--- src/rtl/rst_seq_if.sv ---
// rst_seq_if: request inputs and staged reset outputs of the reset sequencer
interface rst_seq_if #(
    parameter int NUM_STAGES = 3
);
    logic                  pb_n;
    logic                  sw_rst_req;
    logic                  wdog_en;
    logic                  wdog_kick;
    logic [NUM_STAGES-1:0] stage_rst_n;
    logic                  busy;
    logic [1:0]            cause;
    logic                  wdog_expired;

    modport master (
        output pb_n, sw_rst_req, wdog_en, wdog_kick,
        input  stage_rst_n, busy, cause, wdog_expired
    );

    modport slave (
        input  pb_n, sw_rst_req, wdog_en, wdog_kick,
        output stage_rst_n, busy, cause, wdog_expired
    );
endinterface

--- src/rtl/rst_seq.sv ---
// rst_seq: reset sequencer with staged, ordered releases, watchdog and cause report
module rst_seq #(
    parameter int HOLD_CYCLES = 16,
    parameter int STAGE_GAP   = 4,
    parameter int NUM_STAGES  = 3,
    parameter int WDOG_CYCLES = 1024
) (
    input  logic        clk,
    input  logic        rst,
    rst_seq_if.slave    bus
);
    localparam int HW = HOLD_CYCLES > 1 ? $clog2(HOLD_CYCLES) : 1;
    localparam int GW = STAGE_GAP > 1 ? $clog2(STAGE_GAP) : 1;
    localparam int WW = $clog2(WDOG_CYCLES);
    localparam logic [HW-1:0] HOLD_MAX = HW'(HOLD_CYCLES - 1);
    localparam logic [GW-1:0] GAP_MAX  = GW'(STAGE_GAP - 1);
    localparam logic [WW-1:0] WD_MAX   = WW'(WDOG_CYCLES - 1);

    typedef enum logic [1:0] {S_ASSERT, S_STAGE, S_RUN} state_t;

    state_t                state_q, state_n;
    logic [HW-1:0]         hold_q, hold_n;
    logic [GW-1:0]         gap_q, gap_n;
    logic [WW-1:0]         wd_q, wd_n;
    logic [NUM_STAGES-1:0] stage_q, stage_n, stage_shift;
    logic                  busy_q, busy_n;
    logic [1:0]            cause_q, cause_n;
    logic                  exp_q, exp_n;
    logic                  pb_s1, pb_s2;
    logic                  pb_req, wd_count, wd_timeout, trig;

    assign bus.stage_rst_n  = stage_q;
    assign bus.busy         = busy_q;
    assign bus.cause        = cause_q;
    assign bus.wdog_expired = exp_q;

    // two-flop synchronizer for the asynchronous push button, idles released
    always_ff @(posedge clk) begin
        if (rst) begin
            pb_s1 <= 1'b1;
            pb_s2 <= 1'b1;
        end else begin
            pb_s1 <= bus.pb_n;
            pb_s2 <= pb_s1;
        end
    end

    // sequencer state and registered outputs
    always_ff @(posedge clk) begin
        if (rst) begin
            state_q <= S_ASSERT;
            hold_q  <= '0;
            gap_q   <= '0;
            wd_q    <= '0;
            stage_q <= '0;
            busy_q  <= 1'b1;
            cause_q <= 2'd0;
            exp_q   <= 1'b0;
        end else begin
            state_q <= state_n;
            hold_q  <= hold_n;
            gap_q   <= gap_n;
            wd_q    <= wd_n;
            stage_q <= stage_n;
            busy_q  <= busy_n;
            cause_q <= cause_n;
            exp_q   <= exp_n;
        end
    end

    assign pb_req      = ~pb_s2;
    assign wd_count    = state_q == S_RUN && bus.wdog_en && !bus.wdog_kick;
    assign wd_timeout  = wd_count && wd_q == WD_MAX;
    assign trig        = pb_req | wd_timeout | bus.sw_rst_req;
    assign stage_shift = (stage_q << 1) | NUM_STAGES'(1);

    // next state: any trigger restarts the hold, otherwise hold then release stages in order
    always_comb begin
        state_n = state_q;
        hold_n  = hold_q;
        gap_n   = gap_q;
        stage_n = stage_q;
        busy_n  = busy_q;
        cause_n = cause_q;
        exp_n   = 1'b0;
        wd_n    = wd_count && !wd_timeout ? wd_q + WW'(1) : '0;
        if (trig) begin
            state_n = S_ASSERT;
            hold_n  = '0;
            gap_n   = '0;
            stage_n = '0;
            busy_n  = 1'b1;
            cause_n = pb_req ? 2'd1 : wd_timeout ? 2'd2 : 2'd3;
            exp_n   = wd_timeout;
        end else if (state_q == S_ASSERT) begin
            hold_n = hold_q == HOLD_MAX ? '0 : hold_q + HW'(1);
            if (hold_q == HOLD_MAX) begin
                gap_n   = '0;
                stage_n = NUM_STAGES'(1);
                state_n = NUM_STAGES == 1 ? S_RUN : S_STAGE;
                busy_n  = NUM_STAGES != 1;
            end
        end else if (state_q == S_STAGE) begin
            gap_n = gap_q == GAP_MAX ? '0 : gap_q + GW'(1);
            if (gap_q == GAP_MAX) begin
                stage_n = stage_shift;
                state_n = &stage_shift ? S_RUN : S_STAGE;
                busy_n  = ~&stage_shift;
            end
        end
    end
endmodule

--- src/flat_wrapper.sv ---
// flat-port wrapper written by rule: the top's interface ports become plain ports
module rst_seq_flat 
#(
    parameter int HOLD_CYCLES = 16,
    parameter int STAGE_GAP   = 4,
    parameter int NUM_STAGES  = 3,
    parameter int WDOG_CYCLES = 1024
)
  (clk, rst, bus_pb_n, bus_sw_rst_req, bus_wdog_en, bus_wdog_kick, bus_stage_rst_n, bus_busy, bus_cause, bus_wdog_expired);
  rst_seq_if #(.NUM_STAGES(NUM_STAGES)) bus_i ();
  input  logic clk;
  input  logic rst;
  input wire logic [$bits(bus_i.pb_n)-1:0] bus_pb_n;
  input wire logic [$bits(bus_i.sw_rst_req)-1:0] bus_sw_rst_req;
  input wire logic [$bits(bus_i.wdog_en)-1:0] bus_wdog_en;
  input wire logic [$bits(bus_i.wdog_kick)-1:0] bus_wdog_kick;
  output wire logic [$bits(bus_i.stage_rst_n)-1:0] bus_stage_rst_n;
  output wire logic [$bits(bus_i.busy)-1:0] bus_busy;
  output wire logic [$bits(bus_i.cause)-1:0] bus_cause;
  output wire logic [$bits(bus_i.wdog_expired)-1:0] bus_wdog_expired;
  assign bus_i.pb_n = bus_pb_n;
  assign bus_i.sw_rst_req = bus_sw_rst_req;
  assign bus_i.wdog_en = bus_wdog_en;
  assign bus_i.wdog_kick = bus_wdog_kick;
  assign bus_stage_rst_n = bus_i.stage_rst_n;
  assign bus_busy = bus_i.busy;
  assign bus_cause = bus_i.cause;
  assign bus_wdog_expired = bus_i.wdog_expired;
  rst_seq #(.HOLD_CYCLES(HOLD_CYCLES), .STAGE_GAP(STAGE_GAP), .NUM_STAGES(NUM_STAGES), .WDOG_CYCLES(WDOG_CYCLES)) u_core (.clk(clk), .rst(rst), .bus(bus_i));
endmodule
--- config.mk ---
export PLATFORM = asap7
export DESIGN_NAME = rst_seq_flat
export DESIGN_NICKNAME = d
export VERILOG_FILES = /design/src/rtl/rst_seq_if.sv /design/src/rtl/rst_seq.sv /design/src/flat_wrapper.sv
export SDC_FILE = /design/constraint.sdc
export NUM_CORES = 1
export LEC_CHECK = 0
export ABC_AREA = 1
export BUFFER_PORTS_ARGS = -buffer_cell BUFx2_ASAP7_75t_R
export CORE_ASPECT_RATIO = 0.75
export CORE_MARGIN = 1
export CORE_UTILIZATION = 59
export CORNER = TC
export DETAILED_ROUTE_END_ITERATION = 8
export PLACE_DENSITY_LB_ADDON = 0.08
export REMOVE_ABC_BUFFERS = 1
export SLEW_MARGIN = 20
export SYNTH_ARGS = -nofsm -noshare
export SYNTH_HDL_FRONTEND = slang
export SYNTH_SLANG_ARGS = --single-unit
--- constraint.sdc ---
# times in ps, capacitances in fF
create_clock -name clk -period 310 [get_ports clk]
set_input_delay 15.5 -clock clk [delete_from_list [all_inputs] [get_ports clk]]
set_output_delay 15.5 -clock clk [all_outputs]
set_load 3 [all_outputs]
==> out/qor.csv <==
stage,metric,value,unit
yosys,Mapped Cells,154,
global_route,pin count of the biggest net entering global routing,16,
status,outcome,"complete, no violations",
floorplan,Initial Util,62.6,%
power,Pwr per Cell Area,7260,mW/mm^2
floorplan,row count,18,
placement,Port Buffers,12,
sta,Worst Max-Slew Pin Slew,90.5,ps
layout,Multi-input gate area,11.4,sq um
global_route,Tot GR Track Use,5.90,%
global_route,vias in the first global route,1198,
yosys,Synth top cells by count,"DFFHQNx1, NOR2x1, INVx1",
power,total leakage power,19.3,nW
sta,Peak Freq,4.01,GHz
layout,Area Overhead vs Synth,13.2,%
setup_path,Setup CP Type,flip-flop to flip-flop,
setup_path,"Req. time, crit path",347,ps
sta,Setup-failing EPs final,0,
routing,drt pass-1 iters,2,
global_route,GRT overflow,0,
placement,GP Congestion,0.495,
setup_path,CP top delay family,flip-flops,
yosys,top post-synthesis cells by area,"DFFHQNx1, NOR2x1, NOR2x2, AOI21x1, NAND2x1",
setup_path,CP max-delay cell,DFFHQNx1,
placement,Post-DP Area,22.3,sq um
sta,Tcrit/Tclk final,80.5,%
routing,via count,1161,
sta,Max transition margin,71.7,%
routing,DRT iter0 DRCs,3,
power,worst vdd ir,1940,uV
floorplan,I/O pin count,13,
routing,overall routed net length,258,um
floorplan,die span in x,8.81,um
routing,"antenna viol nets, final",0,
layout,n_diodes,0,
yosys,most numerous cell in the Yosys netlist,DFFHQNx1,
sta,total negative slack,0,ps
cts,Clock Sinks,27,
sta,Clock Skew,5.17,ps
cts,clock root buffer,BUFx2,
setup_path,CP cell instances,NOR2x2 > NAND2x2 > NOR2x2 > AOI21x1 > INVx6 > NOR2x2,
yosys,Mapped Avg Cell Area,0.133,sq um
sta,Final WS setup,60.5,ps
yosys,ys async rst share,0,%
floorplan,die height,7.11,um
setup_path,largest fanout on the critical path,9,
setup_path,Worst Path Buf+Inv,1,
job,max-cap violations,0,
routing,routed vias/inst,5.48,
yosys,"area leader, netlist",DFFHQNx1,
sta,RSZ-0062 raised after global routing,false,
layout,design area,23.3,sq um
sta,Slew Limit Fails,0,
sta,Tmin final,249,ps
floorplan,Core ar.,32.8,sq um
setup_path,"Arr. time, crit path",287,ps
yosys,yosys warns,1,
cts,TritonCTS Buffers,3,
global_route,first-pass GRT wire length,484,um
setup_path,r2r setup slk,61,ps
placement,DP HPWL,210,um
yosys,Synth Flop Type,DFFHQNx1,
cts,CTS tree,done,
cts,H-tree depth,1,
sta,final hold vios,0,
hold_path,Hold Crit Class,input pin to flip-flop,
layout,fraction of layout cells with a size suffix above 1,32.4,%
yosys,Netlist Area Pre-Place,20.5,sq um
yosys,synthesized flop and latch total,27,
setup_path,crit-path max cell delay,91,ps
setup_path,CP endpoint kind,flip-flop,
yosys,register area share after synthesis,38.3,%
yosys,Synth top area share,38.3,%
cts,clock-pin slew on the worst setup and hold paths,44,ps
setup_path,crit start category,flip-flop,
yosys,Synth cell types,21,
setup_path,CP most frequent cell,NOR2x2,
sta,final hold slack,6.42,ps
placement,worst slack at placement,63.9,ps
layout,fin nets,183,
cts,deepest clock path buffer count,2,
layout,filler instances,180,
layout,FF+latch area,7.87,sq um
cts,"Clk Latency, worst-skew pair",51,ps
routing,Residual DRC,0,
routing,drt wl/cell,1.22,um
floorplan,full die area,62.7,sq um
-- worst paths after layout --
kind                     startpoint             endpoint  depth (start not counted)
hold / removal                  rst  u_core.bus.cause[0]                          4
hold reg to reg        u_core.pb_s1         u_core.pb_s2                          1
setup reg to reg  u_core.state_q[1]     u_core.hold_q[1]                          6
setup / recovery  u_core.state_q[1]     u_core.hold_q[1]                          6
-- placed cells by master, fill, tap and decap left out --
master / synthesis / layout
AND2x2: 6 / 6
AND3x1: 2 / 2
AO21x1: 4 / 4
AO31x2: 1 / 1
AOI21x1: 11 / 11
BUFx10: 0 / 1
BUFx2: 0 / 22
DFFHQNx1: 27 / 27
INVx1: 24 / 24
INVx6: 1 / 1
NAND2x1: 14 / 14
NAND2x2: 2 / 2
NAND3x1: 6 / 6
NOR2x1: 25 / 25
NOR2x2: 13 / 13
OA21x2: 1 / 1
OAI21x1: 3 / 3
OAI22x1: 1 / 1
OR2x2: 2 / 2
OR3x1: 2 / 2
XNOR2x2: 3 / 3
XOR2x2: 5 / 5
-- per-layer routing --
metal	vias to the layer above	share of wire, %	global-route usage [%]	wire, um
M1	512	-	-	-
M7	-	0	0	0
M2	608	44	13.6	113
M6	0	0	0	0
M4	3	9.7	2.72	25
M5	0	0.78	0.777	2
M3	38	45	11.6	116
-- sequential cells by signal, indices dropped and copies added (netlist names) --
| name | count |
|---|---|
| u_core.wd_q | 10 |
| u_core.hold_q | 4 |
| u_core.bus.stage_rst_n | 3 |
| u_core.bus.cause | 2 |
| u_core.gap_q | 2 |
| u_core.state_q | 2 |
| u_core.bus.busy | 1 |
| u_core.bus.wdog_expired | 1 |
| u_core.pb_s1 | 1 |
| u_core.pb_s2 | 1 |
-- cell type report --
class,instances,share of cell area (%)
multi-input combinational,101,48.8
sequential,27,33.9
timing repair buffer,19,5.96
inverter,25,5.02
tap,36,4.51
clock buffer,4,1.82
-- metrics by stage --
stage / utilization, % / instances / total power, mW
after global routing: 70.9 / 212 / 0.173
after detailed placement: 68.0 / 201 / 0.119
final: 70.9 / 212 / 0.169
after global placement: 68.0 / 201 / 0.119
after floorplan: - / 153 / 0.116
after CTS: 70.9 / 212 / 0.170
-- cell families after synthesis --
| kind of cell | count (synthesis) | synth area share (%) |
|---|---|---|
| xor gates and xnor gates | 8 | 6.25 |
| and+or+nand+nor | 72 | 37.0 |
| buffers and inverters | 26 | 6.39 |
| AOI/OAI and AO/OA | 21 | 12.0 |
| DFF | 27 | 38.3 |
-- power breakdown --
part           leakage (nW)  internal (mW)  switching, mW
clock                 0.512         0.0236         0.0298
sequential             5.93          0.103       0.000871
combinational          12.9        0.00506        0.00631
-- worst register-to-register path, stage delays in order (launching register included) --
cell      delay, ps
DFFHQNx1         91
NOR2x2           30
NAND2x2          23
NOR2x2           14
AOI21x1          34
INVx6            29
NOR2x2           15
-- what timing repair did --
| item | 4_1_cts | 5_1_grt |
|---|---|---|
| endpoints found under the setup margin | 0 | 0 |
| endpoints found under the hold margin | 5 | 0 |
| setup buffers | 0 | 0 |
| hold buffers | 7 | 0 |
| resized for setup | 0 | 0 |
(Power assumes the default switching activity.)
